Note: the PDK is modified. The flow below ran on IHP SG13G2 with a modified .lib file, in which the cells' delays, pin capacitances and power were randomly rescaled. The results are therefore not those of the original IHP SG13G2. The other PDK files (.lef, .gds, wire RC) are unchanged.

[config.mk]
export PLATFORM = ihp-sg13g2
export DESIGN_NAME = maquina_escritura
export DESIGN_NICKNAME = d
export VERILOG_FILES = /design/src/rtl/maquina_escritura.sv
export SDC_FILE = /design/constraint.sdc
export NUM_CORES = 1
export LEC_CHECK = 0
export BUFFER_PORTS_ARGS = -buffer_cell sg13g2_buf_2
export CORE_AREA = 18 18 106 109
export CTS_CLUSTER_SIZE = 6
export DETAILED_ROUTE_END_ITERATION = 10
export DIE_AREA = 0 0 124 127
export LIB_FILES = /design/modified/sg13g2_stdcell_typ_1p20V_25C.lib
export SLEW_MARGIN = 20
export SYNTH_ARGS = -nofsm -noshare
export SYNTH_HDL_FRONTEND = slang
export SYNTH_SLANG_ARGS = --single-unit
[constraint.sdc]
create_clock -name clk -period 1.6 [get_ports clk]
set_clock_uncertainty 0.05 [all_clocks]
set_input_delay 0 -clock clk [delete_from_list [all_inputs] [get_ports clk]]
set_output_delay 0 -clock clk [all_outputs]
set_load 0.05 [all_outputs]
[src/rtl/maquina_escritura.sv]
// maquina_escritura: write sequencer that walks the eleven RTC registers with setup/strobe/hold phases.
// Optional per-slot skipping is enabled with MAQUINA_ESCRITURA_MASK_EN (adds field_mask input).
module maquina_escritura #(
    parameter int unsigned SETUP_CYCLES = 8,
    parameter int unsigned WR_CYCLES    = 16,
    parameter int unsigned HOLD_CYCLES  = 8,
    parameter int unsigned CNT_W        = 8
) (
    input  logic        clk,
    input  logic        reset,
    input  logic        start,
    input  logic        abort,
    input  logic [7:0]  data_in,
`ifdef MAQUINA_ESCRITURA_MASK_EN
    input  logic [10:0] field_mask,
`endif
    output logic [3:0]  reg_sel,
    output logic [7:0]  address,
    output logic [7:0]  data_out,
    output logic        wr_en,
    output logic        bus_en,
    output logic        busy,
    output logic        done
);
    typedef enum logic [2:0] {IDLE, ADDR, WRITE, HOLD, DONE} state_t;

    state_t           state_q, state_d;
    logic [CNT_W-1:0] cnt_q, cnt_d;
    logic [3:0]       slot_q, slot_d;
    logic [7:0]       data_q, data_d;
    logic [10:0]      mask_q, mask_d;
    logic [10:0]      mask_in;
    logic [4:0]       first, following;
    logic [CNT_W-1:0] last_cnt;
    logic             phase_end;
    logic             on_bus;

`ifdef MAQUINA_ESCRITURA_MASK_EN
    assign mask_in = field_mask;
`else
    assign mask_in = '1;
`endif

    // {found, index} of the lowest enabled slot at or above 'from'
    function automatic logic [4:0] seek(input logic [10:0] m, input logic [3:0] from);
        seek = 5'd0;
        for (int i = 10; i >= 0; i--)
            if (m[i] && 4'(i) >= from) seek = {1'b1, 4'(i)};
    endfunction

    assign first     = seek(mask_in, 4'd0);
    assign following = seek(mask_q, slot_q + 4'd1);
    assign last_cnt  = (state_q == ADDR)  ? CNT_W'(SETUP_CYCLES - 1) :
                       (state_q == WRITE) ? CNT_W'(WR_CYCLES - 1) : CNT_W'(HOLD_CYCLES - 1);
    assign phase_end = cnt_q == last_cnt;
    assign on_bus    = state_q == ADDR || state_q == WRITE || state_q == HOLD;

    always_comb begin
        state_d = state_q;
        cnt_d   = cnt_q + 1'b1;
        slot_d  = slot_q;
        data_d  = data_q;
        mask_d  = mask_q;
        case (state_q)
            IDLE: begin
                cnt_d  = '0;
                slot_d = '0;
                data_d = '0;
                mask_d = mask_in;
                if (start && !abort) begin
                    state_d = first[4] ? ADDR : DONE;
                    slot_d  = first[3:0];
                end
            end
            ADDR: if (phase_end) begin
                state_d = WRITE;
                cnt_d   = '0;
                data_d  = data_in;
            end
            WRITE: if (phase_end) begin
                state_d = HOLD;
                cnt_d   = '0;
            end
            HOLD: if (phase_end) begin
                state_d = following[4] ? ADDR : DONE;
                slot_d  = following[4] ? following[3:0] : slot_q;
                cnt_d   = '0;
            end
            DONE: begin
                state_d = IDLE;
                cnt_d   = '0;
                data_d  = '0;
            end
            default: begin
                state_d = IDLE;
                cnt_d   = '0;
            end
        endcase
        if (abort && on_bus) begin
            state_d = IDLE;
            cnt_d   = '0;
            slot_d  = '0;
            data_d  = '0;
        end
    end

    always_ff @(posedge clk) begin
        if (reset) begin
            state_q <= IDLE;
            cnt_q   <= '0;
            slot_q  <= '0;
            data_q  <= '0;
            mask_q  <= '0;
        end else begin
            state_q <= state_d;
            cnt_q   <= cnt_d;
            slot_q  <= slot_d;
            data_q  <= data_d;
            mask_q  <= mask_d;
        end
    end

    // slots 0..7 map to 21h..28h, slots 8..10 to 41h..43h
    assign address  = !on_bus ? 8'h00 : (slot_q < 4'd8) ? 8'h21 + {4'h0, slot_q} : 8'h39 + {4'h0, slot_q};
    assign reg_sel  = on_bus ? slot_q : 4'd0;
    assign data_out = on_bus ? data_q : 8'h00;
    assign wr_en    = state_q == WRITE;
    assign bus_en   = on_bus;
    assign busy     = state_q != IDLE;
    assign done     = state_q == DONE;
endmodule

[ihp-sg13g2_excerpts/config.mk]
# Some lines of ihp-sg13g2/config.mk
# The design's config.mk overrides what is set with ?=.
export DONT_USE_CELLS += \
sg13g2_lgcp_1 \
sg13g2_sighold \
sg13g2_slgcp_1 \
sg13g2_dfrbp_2
export CORE_MARGIN ?= 17.5
export PLACE_DENSITY ?= 0.65
export MIN_ROUTING_LAYER    ?= Metal2
export MAX_ROUTING_LAYER    ?= Metal5
[ihp-sg13g2_excerpts/tech.lef]
# Some lines of ihp-sg13g2/lef/sg13g2_tech.lef
LAYER Metal1
  TYPE ROUTING ;
  DIRECTION HORIZONTAL ;
  PITCH 0.42 ;
  WIDTH 0.16 ;
END Metal1
LAYER Metal2
  TYPE ROUTING ;
  DIRECTION VERTICAL ;
  PITCH 0.48 ;
  WIDTH 0.20 ;
END Metal2
LAYER Metal3
  TYPE ROUTING ;
  DIRECTION HORIZONTAL ;
  PITCH 0.42 ;
  WIDTH 0.20 ;
END Metal3
LAYER Metal4
  TYPE ROUTING ;
  DIRECTION VERTICAL ;
  PITCH 0.48 ;
  WIDTH 0.20 ;
END Metal4
LAYER Metal5
  TYPE ROUTING ;
  DIRECTION HORIZONTAL ;
  PITCH 0.42 ;
  WIDTH 0.20 ;
END Metal5
# Some lines of ihp-sg13g2/lef/sg13g2_stdcell.lef
SITE CoreSite
  CLASS CORE ;
  SIZE 0.48 BY 3.78 ;
END CoreSite
[ihp-sg13g2_excerpts/setRC.tcl]
# Some lines of ihp-sg13g2/setRC.tcl
# Resistance in kohm and capacitance in pF, per um of wire. Final timing uses extracted values instead.
set_layer_rc -layer Metal2 -resistance 2.53519E-03 -capacitance 1.69121E-04
set_layer_rc -layer Metal3 -resistance 1.54329E-03 -capacitance 1.82832E-04
set_layer_rc -layer Metal4 -resistance 6.31424E-04 -capacitance 1.66454E-04
set_layer_rc -layer Metal5 -resistance 6.84051E-04 -capacitance 8.57431E-05
set_wire_rc -signal -resistance 2.07259E-03 -capacitance 1.73072E-04
set_wire_rc -clock -resistance 2.48603E-03 -capacitance 1.44812E-04
[ihp-sg13g2_excerpts/modified/cells.lib]
/* modified .lib: these are not the original PDK's values */
/* An excerpt, not the whole library; the values are the modified ones that the flow read. Cells:
   for some kinds of gate, the type with the most instances after synthesis (run 1). Some cells of
   the worst setup path after synthesis (run 1) are included. Some of that path's arcs have their
   delay table, with only the index points near the path's slews and loads. Further tables are
   examples, with their first few index points only. Other cells, attributes and tables are omitted.
   */
/* /design/modified/sg13g2_stdcell_typ_1p20V_25C.lib (modified) */
library (sg13g2_stdcell_typ_1p20V_25C) {
  delay_model : table_lookup;
  capacitive_load_unit (1,pf);
  leakage_power_unit : "1pW";
  time_unit : "1ns";
  voltage_unit : "1V";
  nom_voltage : 1.2;
  power_lut_template (POWER_7x7ds1) {
    variable_1 : input_transition_time;
    variable_2 : total_output_net_capacitance;
  }
  lu_table_template (TIMING_DELAY_7x7ds1) {
    variable_1 : input_net_transition;
    variable_2 : total_output_net_capacitance;
  }
  power_lut_template (passive_POWER_7x1ds1) {
    variable_1 : input_transition_time;
  }
  cell (sg13g2_a221oi_1) {
    area : 14.5152;
    cell_leakage_power : 107.342;
    pin (Y) {
      direction : "output";
      function : "!((A1*A2)+(B1*B2)+C1)";
      timing () {
        related_pin : "A1";
        timing_sense : negative_unate;
        timing_type : combinational;
        cell_rise (TIMING_DELAY_7x7ds1) {
          index_1 ("0.0186, 0.0966");
          index_2 ("0.001, 0.0234");
          values ( \
            "0.124944, 0.3596", \
            "0.15811, 0.395226" \
          );
        }
      }
    }
    pin (A1) {
      direction : "input";
      capacitance : 0.00388618;
    }
    pin (A2) {
      direction : "input";
      capacitance : 0.00393324;
    }
    pin (B1) {
      direction : "input";
      capacitance : 0.00383113;
    }
    pin (B2) {
      direction : "input";
      capacitance : 0.00395697;
    }
    pin (C1) {
      direction : "input";
      capacitance : 0.00374123;
    }
  }
  cell (sg13g2_and2_1) {
    area : 9.072;
    cell_leakage_power : 118.345;
    pin (X) {
      direction : "output";
      function : "(A*B)";
      timing () {
        related_pin : "A";
        timing_sense : positive_unate;
        timing_type : combinational;
        cell_rise (TIMING_DELAY_7x7ds1) {
          index_1 ("0.0186, 0.0966");
          index_2 ("0.001, 0.0234, 0.039");
          values ( \
            "0.11138, 0.226938, 0.300359", \
            "0.165458, 0.282652, 0.355945" \
          );
        }
      }
    }
    pin (A) {
      direction : "input";
      capacitance : 0.00282224;
    }
    pin (B) {
      direction : "input";
      capacitance : 0.00281509;
    }
  }
  cell (sg13g2_buf_1) {
    area : 7.2576;
    cell_leakage_power : 132.38;
    pin (X) {
      direction : "output";
      function : "A";
      timing () {
        related_pin : "A";
        timing_sense : positive_unate;
        timing_type : combinational;
        cell_fall (TIMING_DELAY_7x7ds1) {
          index_1 ("0.0186, 0.0966, 0.174");
          index_2 ("0.0234, 0.039");
          values ( \
            "0.103575, 0.137063", \
            "0.136451, 0.170002", \
            "0.156925, 0.190581" \
          );
        }
      }
    }
    pin (A) {
      direction : "input";
      capacitance : 0.00242183;
    }
  }
  cell (sg13g2_dfrbpq_1) {
    area : 48.9888;
    cell_leakage_power : 607.514;
    pin (Q) {
      direction : "output";
      function : "IQ";
      timing () {
        related_pin : "CLK";
        timing_sense : non_unate;
        timing_type : rising_edge;
        cell_rise (TIMING_DELAY_7x7ds1) {
          index_1 ("0.0186, 0.0966");
          index_2 ("0.0234, 0.039, 0.0648");
          values ( \
            "0.268083, 0.320495, 0.407458", \
            "0.314239, 0.366792, 0.453322" \
          );
        }
      }
    }
    pin (CLK) {
      direction : "input";
      capacitance : 0.00373907;
      internal_power () {
        rise_power (passive_POWER_7x1ds1) {
          index_1 ("0.0186, 0.0966, 0.174");
          values ( \
            "0.0109363, 0.0105539, 0.01058" \
          );
        }
      }
    }
    pin (D) {
      direction : "input";
      capacitance : 0.00191649;
    }
    pin (RESET_B) {
      direction : "input";
      capacitance : 0.00686699;
    }
    ff (IQ,IQN) {
      clear : "RESET_B'";
      clocked_on : "CLK";
      next_state : "D";
    }
  }
  cell (sg13g2_inv_1) {
    area : 5.4432;
    cell_leakage_power : 44.1022;
    pin (Y) {
      direction : "output";
      function : "!(A)";
      timing () {
        related_pin : "A";
        timing_sense : negative_unate;
        timing_type : combinational;
        cell_rise (TIMING_DELAY_7x7ds1) {
          index_1 ("0.0186, 0.0966, 0.174");
          index_2 ("0.001, 0.0234, 0.039");
          values ( \
            "0.0296132, 0.122252, 0.184517", \
            "0.0573601, 0.183426, 0.248172", \
            "0.0712214, 0.231883, 0.304181" \
          );
        }
      }
    }
    pin (A) {
      direction : "input";
      capacitance : 0.00335492;
    }
  }
  cell (sg13g2_mux2_1) {
    area : 18.144;
    cell_leakage_power : 204.461;
    pin (X) {
      direction : "output";
      function : "(!S*A0)+(S*A1)";
      timing () {
        related_pin : "A0";
        timing_sense : positive_unate;
        timing_type : combinational;
        cell_rise (TIMING_DELAY_7x7ds1) {
          index_1 ("0.0186, 0.0966");
          index_2 ("0.001, 0.0234, 0.039");
          values ( \
            "0.129863, 0.245946, 0.318912", \
            "0.188239, 0.304869, 0.377993" \
          );
        }
      }
    }
    pin (A0) {
      direction : "input";
      capacitance : 0.00336447;
    }
    pin (A1) {
      direction : "input";
      capacitance : 0.00349038;
    }
    pin (S) {
      direction : "input";
      capacitance : 0.00611088;
    }
  }
  cell (sg13g2_nand2_1) {
    area : 7.2576;
    cell_leakage_power : 79.6207;
    pin (Y) {
      direction : "output";
      function : "!(A*B)";
      timing () {
        related_pin : "A";
        timing_sense : negative_unate;
        timing_type : combinational;
        cell_rise (TIMING_DELAY_7x7ds1) {
          index_1 ("0.0186, 0.0966");
          index_2 ("0.001, 0.0234");
          values ( \
            "0.0347585, 0.132896", \
            "0.0668696, 0.198155" \
          );
        }
      }
    }
    pin (A) {
      direction : "input";
      capacitance : 0.00317452;
    }
    pin (B) {
      direction : "input";
      capacitance : 0.00327593;
    }
  }
  cell (sg13g2_nor2_1) {
    area : 7.2576;
    cell_leakage_power : 80.4358;
    pin (Y) {
      direction : "output";
      function : "!(A+B)";
      timing () {
        related_pin : "B";
        timing_sense : negative_unate;
        timing_type : combinational;
        cell_rise (TIMING_DELAY_7x7ds1) {
          index_1 ("0.0186, 0.0966, 0.174");
          index_2 ("0.039, 0.0648");
          values ( \
            "0.384386, 0.605213", \
            "0.437138, 0.658815", \
            "0.488614, 0.710186" \
          );
        }
      }
      internal_power () {
        related_pin : "B";
        rise_power (POWER_7x7ds1) {
          index_1 ("0.0186, 0.0966");
          index_2 ("0.001, 0.0234");
          values ( \
            "0.00221144, 0.00262507", \
            "0.00212886, 0.0023743" \
          );
        }
      }
    }
    pin (A) {
      direction : "input";
      capacitance : 0.00340556;
    }
    pin (B) {
      direction : "input";
      capacitance : 0.00326935;
    }
  }
  cell (sg13g2_o21ai_1) {
    area : 9.072;
    cell_leakage_power : 150.702;
    pin (Y) {
      direction : "output";
      function : "!((A1+A2)*B1)";
      timing () {
        related_pin : "A1";
        timing_sense : negative_unate;
        timing_type : combinational;
        cell_rise (TIMING_DELAY_7x7ds1) {
          index_1 ("0.0186, 0.0966");
          index_2 ("0.001, 0.0234, 0.039");
          values ( \
            "0.106946, 0.357803, 0.529574", \
            "0.152557, 0.409651, 0.581875" \
          );
        }
      }
      internal_power () {
        related_pin : "B1";
        rise_power (POWER_7x7ds1) {
          index_1 ("0.0186, 0.0966, 0.174");
          index_2 ("0.001, 0.0234");
          values ( \
            "0.00238207, 0.00310443", \
            "0.00216635, 0.00277245", \
            "0.00237491, 0.00256898" \
          );
        }
      }
    }
    pin (A1) {
      direction : "input";
      capacitance : 0.00364127;
    }
    pin (A2) {
      direction : "input";
      capacitance : 0.00360785;
    }
    pin (B1) {
      direction : "input";
      capacitance : 0.0034664;
    }
  }
  cell (sg13g2_or2_2) {
    area : 10.8864;
    pin (X) {
      direction : "output";
      function : "(A+B)";
      timing () {
        related_pin : "B";
        timing_sense : positive_unate;
        timing_type : combinational;
        cell_fall (TIMING_DELAY_7x7ds1) {
          index_1 ("0.0966, 0.174, 0.3294");
          index_2 ("0.001, 0.0468, 0.078");
          values ( \
            "0.213925, 0.327398, 0.381888", \
            "0.254182, 0.369693, 0.424535", \
            "0.316608, 0.437004, 0.491833" \
          );
        }
      }
    }
    pin (A) {
      direction : "input";
      capacitance : 0.0033894;
    }
    pin (B) {
      direction : "input";
      capacitance : 0.00315141;
    }
  }
  cell (sg13g2_or4_2) {
    area : 16.3296;
    cell_leakage_power : 190.495;
    pin (X) {
      direction : "output";
      function : "(A+B+C+D)";
    }
    pin (A) {
      direction : "input";
      capacitance : 0.00354373;
    }
    pin (B) {
      direction : "input";
      capacitance : 0.00344328;
    }
    pin (C) {
      direction : "input";
      capacitance : 0.00339963;
    }
    pin (D) {
      direction : "input";
      capacitance : 0.00328172;
    }
  }
  cell (sg13g2_tiehi) {
    area : 7.2576;
    cell_leakage_power : 66.776;
    pin (L_HI) {
      direction : "output";
      function : "1";
    }
  }
  cell (sg13g2_xnor2_1) {
    area : 14.5152;
    cell_leakage_power : 107.122;
    pin (Y) {
      direction : "output";
      function : "!(A^B)";
      timing () {
        related_pin : "A";
        timing_sense : non_unate;
        timing_type : combinational;
        cell_rise (TIMING_DELAY_7x7ds1) {
          index_1 ("0.0186, 0.0966, 0.174");
          index_2 ("0.001, 0.0234");
          values ( \
            "0.0522203, 0.178958", \
            "0.0786603, 0.20984", \
            "0.0950853, 0.236512" \
          );
        }
      }
    }
    pin (A) {
      direction : "input";
      capacitance : 0.00573423;
    }
    pin (B) {
      direction : "input";
      capacitance : 0.00519008;
    }
  }
}
(results with the modified .lib)
# Word level (Yosys, flattened, before mapping)
# Cells that the tools add are included.
# word_totals
output_inout_bits	24
wordCells	87
input_bits	12
register_bits	24
# classes
order_cmp	12
bitwise	1
eq_ne	10
n_addsub	4
mux	28
reduce_logical	27
# op_table
cell	count
5-bit 2-to-1 mux	11
4-bit 2-to-1 mux	5
3-bit by 4-bit greater-or-equal comparator with 1-bit output (first input constant)	4
8-bit 2-to-1 mux	2
8-bit one-hot mux with 2 select lines	1
3-bit 2-to-1 mux	5
6-bit by 4-bit adder with 7-bit output (first input constant)	2
7-bit 2-to-1 mux	2
1-bit logical AND	13
4-bit greater-or-equal comparator (first input constant)	3
3-bit one-hot mux with 4 select lines	1
8-bit by 1-bit adder with 8-bit output (second input constant)	1
8-bit by 4-bit equality test with 1-bit output	1
1-bit by 4-bit greater-or-equal comparator with 1-bit output (first input constant)	2
2-bit by 4-bit greater-or-equal comparator with 1-bit output (first input constant)	2
2-bit inequality test (second input constant)	4
4-bit one-hot mux with 2 select lines	1
3-bit by 2-bit equality test with 1-bit output (second input constant)	2
4-bit by 1-bit adder with 4-bit output (second input constant)	1
4-bit < comparator (second input constant)	1
4-bit AND reduction	1
2-bit nonzero test	2
2-bit OR reduction	2
4-bit OR reduction	1
11 further kinds	12

# Longest topological paths before layout
# Gate-level depths: netlist (run 1).
# logic_depth
word_depth	17
depth_mapped	7
ltp_nobuf	6

# Least setup slack after synthesis (run 1)
# No wires, ideal clock.
# synth_path
kind	flip-flop to output port
start	register state_q[1]
end	output reg_sel[3]
path_buffers	2
t_required_ns	1.550
path_stages_with_launch	6
path_slack_ns	-0.135
arrival_ns	1.685
path_cell_list	dfrbpq_1 > nor2_2 > or2_2 > buf_1 > nor2_1 > buf_1
# synth_via
elab_chain_cells	4
word_cells_on_any_way	6
cone_classes	3 x eq/ne; 1 x mux; 2 x reduce/logical
# synth_lines
element	line_no	rtl
start: declaration	27	state_t state_q, state_d;
start signal: assignment	115	state_q <= state_d;
3-bit by 1-bit equality test with 1-bit output or 3-bit by 2-bit equality test with 1-bit output (tied branches)	56	assign on_bus = state_q == ADDR || state_q == WRITE || state_q == HOLD;
1-bit logical OR	56	
1-bit logical OR (*)	56	
4-bit 2-to-1 mux (*)	125	assign reg_sel = on_bus ? slot_q : 4'd0;
end: declaration	17	output logic [3:0] reg_sel,
# Mark *: on every way between the ends. The rest lies on a longest branch, timed or not.

# Worst setup path in the final report (run 1)
# layout_path
start	register state_q[2]
end	register cnt_q[7]
# layout_via
elab_chain_cells	5
word_cells_on_any_way	12
cone_classes	4 x eq/ne; 2 x mux; 1 x bitwise; 5 x reduce/logical
# layout_lines
element	line_no	rtl
3-bit by 2-bit equality test with 1-bit output or 3-bit by 1-bit equality test with 1-bit output (tied branches)	n/a	
4-bit 2-to-1 mux or 1-bit logical OR (tied branches)	54, 56	
4-bit 2-to-1 mux or 1-bit logical OR (tied branches)	53, 56	
8-bit by 4-bit equality test with 1-bit output or 1-bit logical AND (tied branches)	55, 99	
4-bit OR reduction (no source line) (*)	n/a	
end signal: assignment	116	cnt_q <= cnt_d;
end: declaration	28	logic [CNT_W-1:0] cnt_q, cnt_d;
# Marked as above.
# A chain may end at the register's enable or synchronous reset.

# Use of the excerpt's cells after synthesis (run 1)
# synth_cells_by_type
lib_cell	count	area_um2
dfrbpq_1	24	1175.7
nor2_1	19	137.9
inv_1	18	98.0
o21ai_1	14	127.0
nand2_1	14	101.6
and2_1	11	99.8
xnor2_1	7	101.6
buf_1	5	36.3
a221oi_1	4	58.1
or4_2	2	32.7
mux2_1	1	18.1
or2_2	1	10.9
tiehi	1	7.3
types not in the excerpt (23)	53	613.3
all cells	174	2618.2

# Cell delays on the worst setup path before layout (run 1)
# No wires, ideal clock.
# synth_launch
kind	flip-flop to output port
launch_clk_at_ns	0.0000
# synth_path_arcs
lib_cell	arc	edge_in_out	input_slew_ns	output_load_pF	arc_delay_ns	t_out_ns
dfrbpq_1	CLK to Q	rise to rise	0.0000	0.0315	0.2842	0.2842
nor2_2	B to Y	rise to fall	0.1639	0.0254	0.1686	0.4527
or2_2	B to X	fall to fall	0.1151	0.0024	0.2270	0.6798
buf_1	A to X	fall to fall	0.0487	0.0328	0.1365	0.8163
nor2_1	B to Y	fall to rise	0.1038	0.0524	0.5575	1.3738
buf_1	A to X	rise to rise	0.6573	0.0500	0.3114	1.6852
# synth_capture
arrival_ns	1.6852
t_required_ns	1.5500
path_slack_ns	-0.1352

(results with the modified .lib)
==> results of run 1 <==
worst min-delay path by stage:
stage / start / to / slack, ns / cells past startpoint
final: data_in[7] / data_q[7] / 0.007 / 3
after global routing: data_in[7] / data_q[7] / 0.01 / 3
after CTS: data_in[7] / data_q[7] / 0.0007 / 3
after detailed placement: abort / slot_q[0] / 0.19 / 2
after global placement: abort / slot_q[0] / 0.18 / 2
after floorplan: reset / mask_q[0] / 0.08 / 2
logic make-up after synthesis:
family / count (synthesis) / share of synthesized area, %
other cells: 2 / 0.554
simple gates: 85 / 30.6
compound gates: 23 / 8.94
xor+xnor: 10 / 5.54
flops: 24 / 44.9
mux: 1 / 0.693
buf+inv: 29 / 8.73
sequential cells by signal, indices dropped and copies added, names as in the netlist:
name     flops
data_q       8
cnt_q        8
mask_q       1
state_q      3
slot_q       4
per-layer routing:
layer	global-route usage, %	up-vias
Metal2	12.7	637
Metal5	0	-
Metal4	0.274	0
Metal3	8.18	30
Metal1	-	815
cell usage in the layout, fill, tap and decap left out, drive strengths merged:
| cell | instances |
|---|---|
| buf | 103 |
| tiehi | 24 |
| dfrbpq | 24 |
| nor2 | 21 |
| inv | 18 |
| nand2 | 14 |
| o21ai | 14 |
| and2 | 11 |
| nand3 | 9 |
| dlygate4sd3 | 8 |
| xnor2 | 7 |
| nand4 | 5 |
| nor2b | 4 |
| a21oi | 4 |
| a221oi | 4 |
| nand3b | 4 |
| nor4 | 4 |
| nor3 | 3 |
| xor2 | 3 |
| or4 | 2 |
| tielo | 2 |
| or2 | 2 |
| nand2b | 2 |
| and3 | 2 |
| or3 | 1 |
| a21o | 1 |
| and4 | 1 |
| mux2 | 1 |
power by group through the flow:
stage | registers [W] | clock network [W] | logic, W
finish | 0.000806 | 0.000287 | 0.000113
global route | 0.000805 | 0.000322 | 0.000124
CTS | 0.000806 | 0.000298 | 0.000111
detailed placement | 0.000818 | 0 | 0.0000933
global placement | 0.000818 | 0 | 0.0000927
floorplan | 0.000819 | 0 | 0.0000655
Yosys cell counts (2+ instances only):
cell type | n | area share (%)
o21ai_1 | 14 | 4.9
dfrbpq_1 | 24 | 45
nor2b_1 | 4 | 1.4
a221oi_1 | 4 | 2.2
nand3_1 | 9 | 3.1
nor2_1 | 19 | 5.3
nand4_1 | 5 | 2.1
xnor2_1 | 7 | 3.9
xor2_1 | 3 | 1.7
or4_2 | 2 | 1.2
nand2_1 | 14 | 3.9
nor2_2 | 2 | 0.83
nand3b_1 | 4 | 1.9
buf_8 | 2 | 1.8
a21oi_1 | 4 | 1.4
buf_2 | 2 | 0.69
nor4_1 | 3 | 1.2
and2_1 | 11 | 3.8
nor3_1 | 2 | 0.69
buf_4 | 2 | 1.1
inv_1 | 18 | 3.7
buf_1 | 5 | 1.4
metrics by stage:
step / total power [W] / instances / area [sq um] / util [%] / setup TNS (ns)
CTS: 0.00121 / 296 / 3750 / 49.4 / -0.845
floorplan: 0.000884 / 198 / 2810 / - / -0.207
global route: 0.00125 / 298 / 3810 / 50.2 / -3.11
finish: 0.00121 / 298 / 3810 / 50.2 / -0.982
global placement: 0.000911 / 269 / 3370 / 44.3 / -0.362
detailed placement: 0.000911 / 269 / 3370 / 44.3 / -0.605
critical path, delay by kind of cell (launching register included):
family	cells	cell delay, ns
buffers and inverters	4	0.34
flip-flops	1	0.24
AND/OR/NAND/NOR	4	0.93
layout make-up:
| cell class | instances | area share, % |
|---|---|---|
| clock buffer | 8 | 2.47 |
| inverter | 18 | 2.76 |
| timing repair buffer | 103 | 26.1 |
| tie | 26 | 4.95 |
| sequential | 24 | 31.0 |
| multi-input combinational | 119 | 32.7 |
what timing repair did:
action / CTS / global route
setup endpoints to repair: 30 / 39
setup buffers: 12 / 2
pin swaps: 22 / 6
hold endpoints to repair: 9 / 0
hold buffers: 8 / 0
resized for setup: 18 / 10
==> run_results.csv, run 1 <==
group,metric,value,unit
cells_and_area,seqCellArea,1180,sq um
global_routing,grt_overflow,0,
power,peakVddDrop,3.34,mV
floorplanning,die_area,15700,sq um
power,p_clk_share,23.8,%
placed_design,gp_congestion,0.486,
power,pwr-share-seq,66.8,%
floorplanning,initial_utilization,34.5,%
critical_path,worstPathRequired,1.59,ns
global_routing,grt_antenna_before_repair,0,
timing,finalMaxSlewViolations,0,
critical_path,r2r-end,"cnt_q[7]",
power,power.internal,0.000976,W
synthesis,yosys_warnings,1,
placed_design,numPortBuffers,33,
drt,dr.pass1.iters,4,
timing,setup-violations-final,14,
cells_and_area,fillers,474,
timing,drv_fanout,0,
timing,timing.final.crit_share,106,%
hold_path,hp-class,"input port to flip-flop",
status,status,"complete, but fails checks",
critical_path,path_cells,"buf_2 > inv_4 > nand4_1 > and3_2 > buf_2 > or4_2 > buf_8 > nor2_2",
run,drv_cap,0,
critical_path,r2r_start,"state_q[2]",
critical_path,r2r_cells,8,
synthesis,synth_cells,174,
drt,wl_per_cell,18.8,um
drt,vias_per_cell,4.97,
cells_and_area,nets,309,
critical_path,cp_slowest_cell,"or4_2",
floorplanning,rows,23,
cells_and_area,antenna_cells,0,
critical_path,worstPathMaxFanout,8,
timing,layout_setup_ws,-0.0976,ns
floorplanning,die_w,124,um
synthesis,yosysSeqAreaShare,44.9,%
status,violations,"setup timing",
critical_path,crit_path_start,"state_q[2]",
synthesis,synth-main-ff-cell,"dfrbpq_1",
critical_path,worstSetupPathType,"flip-flop to flip-flop",
global_routing,grt_pass1_wl,9190,um
critical_path,timing.critical_path.from_type,"flip-flop",
clocking,clk_latency,0.19,ns
power,swShare,19.1,%
clocking,cts-htree-levels,2,
drt,drt-initial-drc-count,73,
cells_and_area,multiInputGateArea,1250,sq um
drt,top_layer_used,"Metal4",
clocking,clk_pin_slew,0.05,ns
critical_path,max_stage_delay,0.35,ns
floorplanning,fp.coreArea,7600,sq um
power,combPwrFrac,9.3,%
placed_design,dpl.hpwl,4210,um
global_routing,grt_pass1_vias,1591,
clocking,clock-sinks,24,
cells_and_area,drive_gt1_share,27.2,%
drt,wl_metal4,174,um
drt,postRouteAntennaNets,0,
drt,route.metal3.wl,2400,um
timing,timing.fmax,589,MHz
timing,slew_headroom,89.8,%
floorplanning,nWellTaps,0,
placed_design,dpl_worst_slack,-0.0980,ns
power,power.leakage,290,nW
synthesis,post_synth_num_cell_types,36,
drt,wl_metal2,3020,um
floorplanning,die-height,127,um
timing,worstMarginPinSlew,0.256,ns
synthesis,syn_avg_cell_area,15.0,sq um
clocking,cts_inserted_buffers,5,
synthesis,syn_area,2620,sq um
critical_path,endpoint,"cnt_q[7]",
power,switching_power,0.000230,W
timing,fin_crit,1.70,ns
timing,rsz0062_at_grt,"true",
global_routing,groute.usage.overall,5.13,%
drt,dr_total_vias,1482,
floorplanning,ios,36,
critical_path,reg2reg_setup_slack,-0.1,ns
clocking,cts_tree,"done",
timing,finalHoldViolations,0,
synthesis,synth-seq-cells,24,
timing,holdWs,0.00722,ns
power,power_density,316,nW/um^2
clocking,cts_buffer_depth,2,
critical_path,cp.arrival,1.69,ns
cells_and_area,syn2layout_area_growth,45.7,%
critical_path,cp-end-kind,"flip-flop",
clocking,root_buffer,"buf_4",
drt,routed_wirelength,5590,um
critical_path,cpMostUsedCell,"buf_2",
global_routing,grt_start_max_net_pins,9,
drt,drc,0,
Note: power is estimated with default switching activity, not from simulation.
==> run 2: changes to the inputs <==
--- a/config.mk
+++ b/config.mk
@@ -6,10 +6,10 @@
 export NUM_CORES = 1
 export LEC_CHECK = 0
 export BUFFER_PORTS_ARGS = -buffer_cell sg13g2_buf_2
-export CORE_AREA = 18 18 106 109
+export CORE_AREA = 24 24 112 115
 export CTS_CLUSTER_SIZE = 6
 export DETAILED_ROUTE_END_ITERATION = 10
-export DIE_AREA = 0 0 124 127
+export DIE_AREA = 0 0 136 139
 export LIB_FILES = /design/modified/sg13g2_stdcell_typ_1p20V_25C.lib
 export SLEW_MARGIN = 20
 export SYNTH_ARGS = -nofsm -noshare
(results with the modified .lib)
==> run 2 against run 1 <==
The flow still finishes with violations (setup timing). Via count is the same. Routed wire length grew 9.6%. Sequential share of layout area shrank 1.1 points. Sequential cell count is the same. Critical path depth is the same. Largest cell class unchanged. Maximum frequency grew 0.22%. Worst setup slack gained 0.0038 ns. First-iteration DRC count grew 21%. Critical endpoint is now slot_q[0]. Non-clock buffer count grew 5. Combinational power grew 15%. Global-route usage shrank 0.77 points.
==> run_results.csv, run 2 (synthesis results as in run 1) <==
group,metric,value,unit
floorplanning,rows,23,
floorplanning,nWellTaps,0,
status,status,"complete, but fails checks",
drt,dr.pass1.iters,4,
critical_path,worstPathMaxFanout,3,
drt,drc,0,
critical_path,cp.arrival,1.67,ns
floorplanning,initial_utilization,34.3,%
floorplanning,die_w,136,um
timing,worstMarginPinSlew,0.260,ns
hold_path,hp-class,"input port to flip-flop",
global_routing,grt_pass1_vias,1503,
critical_path,cp_num_buf_inv,3,
power,power_density,309,nW/um^2
timing,finalMaxSlewViolations,0,
floorplanning,fp.coreArea,7640,sq um
timing,finalHoldViolations,0,
critical_path,crit_path_start,"state_q[2]",
drt,dr_total_vias,1482,
cells_and_area,final_area,3970,sq um
floorplanning,ios,36,
placed_design,numPortBuffers,33,
status,violations,"setup timing",
cells_and_area,nets,314,
cells_and_area,syn2layout_area_growth,51.5,%
critical_path,worstSetupPathType,"flip-flop to flip-flop",
drt,wl_metal4,77,um
drt,vias_per_cell,4.89,
clocking,clk_latency,0.19,ns
timing,fin_crit,1.69,ns
critical_path,r2r_cells,8,
critical_path,cp_slowest_cell,"and4_1",
cells_and_area,layout_commonest_cell,"buf_1",
timing,timing.final.crit_share,106,%
critical_path,reg2reg_setup_slack,-0.09,ns
run,drv_cap,0,
cells_and_area,drive_gt1_share,29.4,%
critical_path,max_stage_delay,0.37,ns
global_routing,grt_pass1_wl,9160,um
power,power.leakage,282,nW
timing,fin_setup_tns,-0.771,ns
clocking,cts_inserted_buffers,5,
timing,drv_fanout,0,
critical_path,r2r_start,"state_q[2]",
cells_and_area,layout_common_cells,"buf_1, buf_2, tiehi, dfrbpq_1",
global_routing,grt_start_max_net_pins,9,
drt,wl_metal2,3590,um
timing,slew_headroom,89.6,%
critical_path,timing.critical_path.from_type,"flip-flop",
clocking,cts_buffer_depth,2,
timing,layout_setup_ws,-0.0938,ns
clocking,clock-sinks,24,
cells_and_area,antenna_cells,0,
critical_path,path_cells,"nand2b_2 > buf_1 > nor3_2 > and4_1 > buf_2 > buf_1 > nand3b_1 > a221oi_1",
global_routing,grt_antenna_before_repair,0,
floorplanning,die_area,18900,sq um
cells_and_area,reg.largest.list,"cnt_q (8), data_q (8), slot_q (4)",
clocking,root_buffer,"buf_4",
clocking,clk_pin_slew,0.05,ns
global_routing,groute.usage.overall,4.37,%
critical_path,cpMostUsedCell,"buf_1",
power,peakVddDrop,4.26,mV
cells_and_area,fin_util,51.9,%
critical_path,r2r-end,"slot_q[0]",
floorplanning,die-height,139,um
critical_path,cp.depth,8,
critical_path,cpLargestDelayFamily,"simple AND/OR/NAND/NOR gates",
clocking,cts_tree,"done",
timing,rsz0062_at_grt,"true",
drt,route.metal3.wl,2430,um
critical_path,endpoint,"slot_q[0]",
timing,timing.fmax,590,MHz
critical_path,cp-end-kind,"flip-flop",
timing,setup-violations-final,13,
drt,postRouteAntennaNets,0,
critical_path,worstPathRequired,1.58,ns
drt,wl_per_cell,20.2,um
placed_design,dpl.hpwl,4450,um
clocking,cts-htree-levels,2,
placed_design,gp_congestion,0.476,
drt,routed_wirelength,6120,um
placed_design,dpl_cell_area,3360,sq um
drt,drt-initial-drc-count,88,
global_routing,grt_overflow,0,
## run 2: worst min path at each step
stage	endpoint	cells after the start	from	slack [ns]
after floorplan	mask_q[0]	2	reset	0.08
after global placement	data_q[4]	3	data_in[4]	0.19
after detailed placement	data_q[0]	3	data_in[0]	0.20
after CTS	slot_q[1]	3	reset	0.08
after global routing	slot_q[1]	3	reset	0.12
final	mask_q[0]	3	reset	0.12
## run 2: stage by stage
stage	setup slack (ns)	total power [W]	std cells	hold WS, ns
2_1_floorplan	-0.0950	0.000884	198	0.0849
3_3_place_gp	-0.0785	0.000912	269	0.195
5_1_grt	-0.218	0.00128	303	0.118
6_report	-0.0938	0.00123	303	0.123
4_1_cts	-0.0955	0.00123	297	0.0835
3_5_place_dp	-0.125	0.000912	269	0.195
## run 2: power by group
part / total [W] / internal (W) / switching [W]
combinational: 0.000130 / 0.0000563 / 0.0000740
clock: 0.000289 / 0.000127 / 0.000161
sequential: 0.000807 / 0.000805 / 0.00000253
total: 0.00123 / 0.000989 / 0.000238
## run 2: worst reg2reg max path, delay by kind of cell, from the launching register on
kind	cells	stage delay (ns)
AND/OR/NAND/NOR	4	0.81
AO/OA/AOI/OAI	1	0.11
buffers and inverters	3	0.32
flip-flops	1	0.24
## run 2: layout make-up
type	count	area [sq um]
Tie cell	26	189
Sequential cell	24	1180
Timing Repair Buffer	108	1110
Fill cell	472	3670
Clock buffer	8	94.3
Inverter	18	120
Multi-Input combinational cell	119	1270
## run 2: timing repair
action,CTS,global route
hold buffers,8,0
setup endpoints to repair,20,34
endpoints found under the hold margin,8,0
gates resized for setup,21,24
pin swaps,16,11
setup buffers,12,8
## run 2: routing by layer
metal / global-route usage (%) / part of all wire [%] / up-vias
Metal5: 0 / 0.29 / -
Metal4: 0 / 1.3 / 2
Metal3: 6.64 / 40 / 20
Metal2: 11.3 / 59 / 631
Metal1: - / - / 829
==> run 3: changes to the inputs <==
--- a/config.mk
+++ b/config.mk
@@ -5,11 +5,12 @@
 export SDC_FILE = /design/constraint.sdc
 export NUM_CORES = 1
 export LEC_CHECK = 0
+export ABC_AREA = 1
 export BUFFER_PORTS_ARGS = -buffer_cell sg13g2_buf_2
-export CORE_AREA = 24 24 112 115
+export CORE_AREA = 24 24 111 114
 export CTS_CLUSTER_SIZE = 6
 export DETAILED_ROUTE_END_ITERATION = 10
-export DIE_AREA = 0 0 136 139
+export DIE_AREA = 0 0 135 138
 export LIB_FILES = /design/modified/sg13g2_stdcell_typ_1p20V_25C.lib
 export SLEW_MARGIN = 20
 export SYNTH_ARGS = -nofsm -noshare
(results with the modified .lib)
==> run 3 against run 2 <==
The run now ends clean. Utilization shrank 4.7 points. Combinational power rose to 7.4 times the previous value. Via count shrank 6.3%. Worst setup slack gained 0.18 ns. Non-clock buffer count fell by 38. Largest power group is now combinational cells.
==> run_results.csv, run 3 <==
group,metric,value,unit
global_routing,grt_start_max_net_pins,9,
cells_and_area,layout_common_cells,"buf_2, buf_1, tiehi, nand2_2",
timing,slew_headroom,90.6,%
placed_design,dpl.hpwl,4280,um
timing,timing.final.crit_share,94.9,%
drt,vias_per_cell,4.92,
floorplanning,rows,23,
clocking,clk_latency,0.19,ns
synthesis,yosys.area.top_type,"dfrbpq_1",
timing,layout_setup_ws,0.0816,ns
critical_path,r2r_start,"cnt_q[0]",
synthesis,synth-seq-cells,24,
floorplanning,die_area,18600,sq um
global_routing,grt_pass1_vias,1400,
drt,dr.pass1.iters,4,
global_routing,grt_antenna_before_repair,0,
power,power.leakage,293,nW
cells_and_area,layout_commonest_cell,"buf_2",
global_routing,grt_overflow,0,
cells_and_area,reg.largest.list,"cnt_q (8), data_q (8), slot_q (4)",
clocking,cts_buffer_depth,2,
clocking,cts_tree,"done",
global_routing,groute.usage.overall,3.91,%
synthesis,yosysSeqAreaShare,46.4,%
critical_path,worstPathMaxFanout,8,
critical_path,reg2reg_setup_slack,0.08,ns
synthesis,synth_cells,187,
synthesis,yosys_warnings,1,
placed_design,dpl_worst_slack,-0.0308,ns
critical_path,worstPathRequired,1.59,ns
synthesis,yosysMostFrequentCell,"nand2_1",
critical_path,r2r-end,"data_q[1]",
timing,holdWs,0.0861,ns
clocking,cts-htree-levels,2,
clocking,clock-sinks,24,
timing,setup-violations-final,0,
global_routing,grt_pass1_wl,8160,um
synthesis,syn_area,2540,sq um
run,drv_cap,0,
critical_path,timing.critical_path.from_type,"flip-flop",
timing,fin_crit,1.52,ns
floorplanning,initial_utilization,33.6,%
floorplanning,fp.coreArea,7550,sq um
clocking,clk_pin_slew,0.05,ns
drt,routed_wirelength,5370,um
clocking,root_buffer,"buf_4",
status,status,"completed",
timing,worstMarginPinSlew,0.235,ns
power,power_density,603,nW/um^2
critical_path,cp.arrival,1.51,ns
floorplanning,nWellTaps,0,
drt,dr_total_vias,1388,
hold_path,holdCritStartpoint,"data_in[4]",
cells_and_area,fillers,503,
drt,postRouteAntennaNets,0,
synthesis,yosys.area.top_type_share,46.4,%
cells_and_area,drive_gt1_share,37.9,%
drt,drc,0,
timing,timing.fmax,659,MHz
synthesis,synth_area_leaders,"dfrbpq_1, nand2_1, a21oi_1",
drt,wl_per_cell,19.0,um
power,power,0.00215,W
timing,rsz0062_at_grt,"true",
synthesis,yosys-top-cells-count,"nand2_1, dfrbpq_1, nor2_1",
hold_path,min_to,"data_q[4]",
placed_design,numPortBuffers,33,
cells_and_area,syn2layout_area_growth,40.8,%
synthesis,synth-main-ff-cell,"dfrbpq_1",
placed_design,gp_congestion,0.481,
cells_and_area,nets,294,
critical_path,r2r_cells,11,
synthesis,post_synth_num_cell_types,21,
clocking,cts_inserted_buffers,5,
cells_and_area,antenna_cells,0,
floorplanning,die_w,135,um
floorplanning,die-height,138,um
hold_path,holdPathStages,4,
critical_path,worstSetupPathType,"flip-flop to flip-flop",
timing,drv_fanout,0,
floorplanning,ios,36,
hold_path,hp-class,"input port to flip-flop",
timing,finalHoldViolations,0,
drt,drt-initial-drc-count,92,
synthesis,syn_avg_cell_area,13.6,sq um
timing,finalMaxSlewViolations,0,
critical_path,cp-end-kind,"flip-flop",
power,peakVddDrop,4.88,mV
run 3: worst max-delay path: stages, from the launching register on:
cell	delay [ns]
dfrbpq_2	0.24
nand2_2	0.10
inv_2	0.07
nand2_2	0.10
nor2_2	0.15
inv_2	0.07
nor2_2	0.12
nand2_2	0.12
nand2_2	0.09
buf_8	0.10
nand2_2	0.08
a21oi_2	0.09
run 3: area by class of cell:
class / count / area [sq um] / share of cell area [%]
repair buffers: 70 / 644 / 18.0
multi-input cells: 137 / 1350 / 37.8
flip-flops and latches: 24 / 1180 / 33.2
inverters: 18 / 118 / 3.30
tie cells: 26 / 189 / 5.28
clock buffers: 7 / 87.1 / 2.44
run 3: kinds of logic (layout without fill, tap and decap cells):
kind of cell,count (synthesis),count (layout),synth area share [%]
buffers and inverters,24,95,6.08
AOI/OAI and AO/OA,22,22,7.87
DFF,24,24,46.4
other,2,26,0.572
xor gates and xnor gates,6,6,3.43
and+or+nand+nor,109,109,35.7
run 3: per-layer routing:
| layer | wire length [um] | global-route usage, % | part of all wire (%) |
|---|---|---|---|
| Metal2 | 3070 | 10.5 | 57 |
| Metal5 | 0 | 0 | 0 |
| Metal3 | 2120 | 5.66 | 39 |
| Metal4 | 184 | 0 | 3.4 |
run 3: worst max path at each step:
stage / startpoint / endpoint / slack, ns / depth (start not counted)
2_1_floorplan: state_q[1] / address[0] / -0.06 / 4
3_5_place_dp: state_q[2] / data_q[1] / -0.03 / 9
5_1_grt: cnt_q[0] / cnt_q[7] / -0.06 / 9
6_report: cnt_q[0] / data_q[1] / 0.08 / 11
4_1_cts: state_q[0] / data_out[3] / 0.005 / 8
3_3_place_gp: state_q[2] / data_q[0] / 0.004 / 9
run 3: metrics by stage:
step / utilization (%) / std cells / TNS [ns] / cell area [sq um]
floorplan: - / 211 / -0.441 / 2790
detailed placement: 42.8 / 264 / -0.0308 / 3240
CTS: 44.5 / 274 / 0 / 3360
finish: 47.3 / 282 / 0 / 3570
global route: 47.3 / 282 / -0.249 / 3570
global placement: 42.8 / 264 / 0 / 3240
run 3: where the power goes:
group	switching (W)	internal, W
combinational	0.000618	0.000340
clock	0.000154	0.000121
sequential	0.0000254	0.000894
run 3: timing repair:
item                       in CTS  in global routing
resized for setup               2                 32
hold endpoints to repair        1                  0
pin swaps                       2                 13
setup buffers                   2                  8
setup endpoints to repair       8                 36
hold buffers                    1                  0
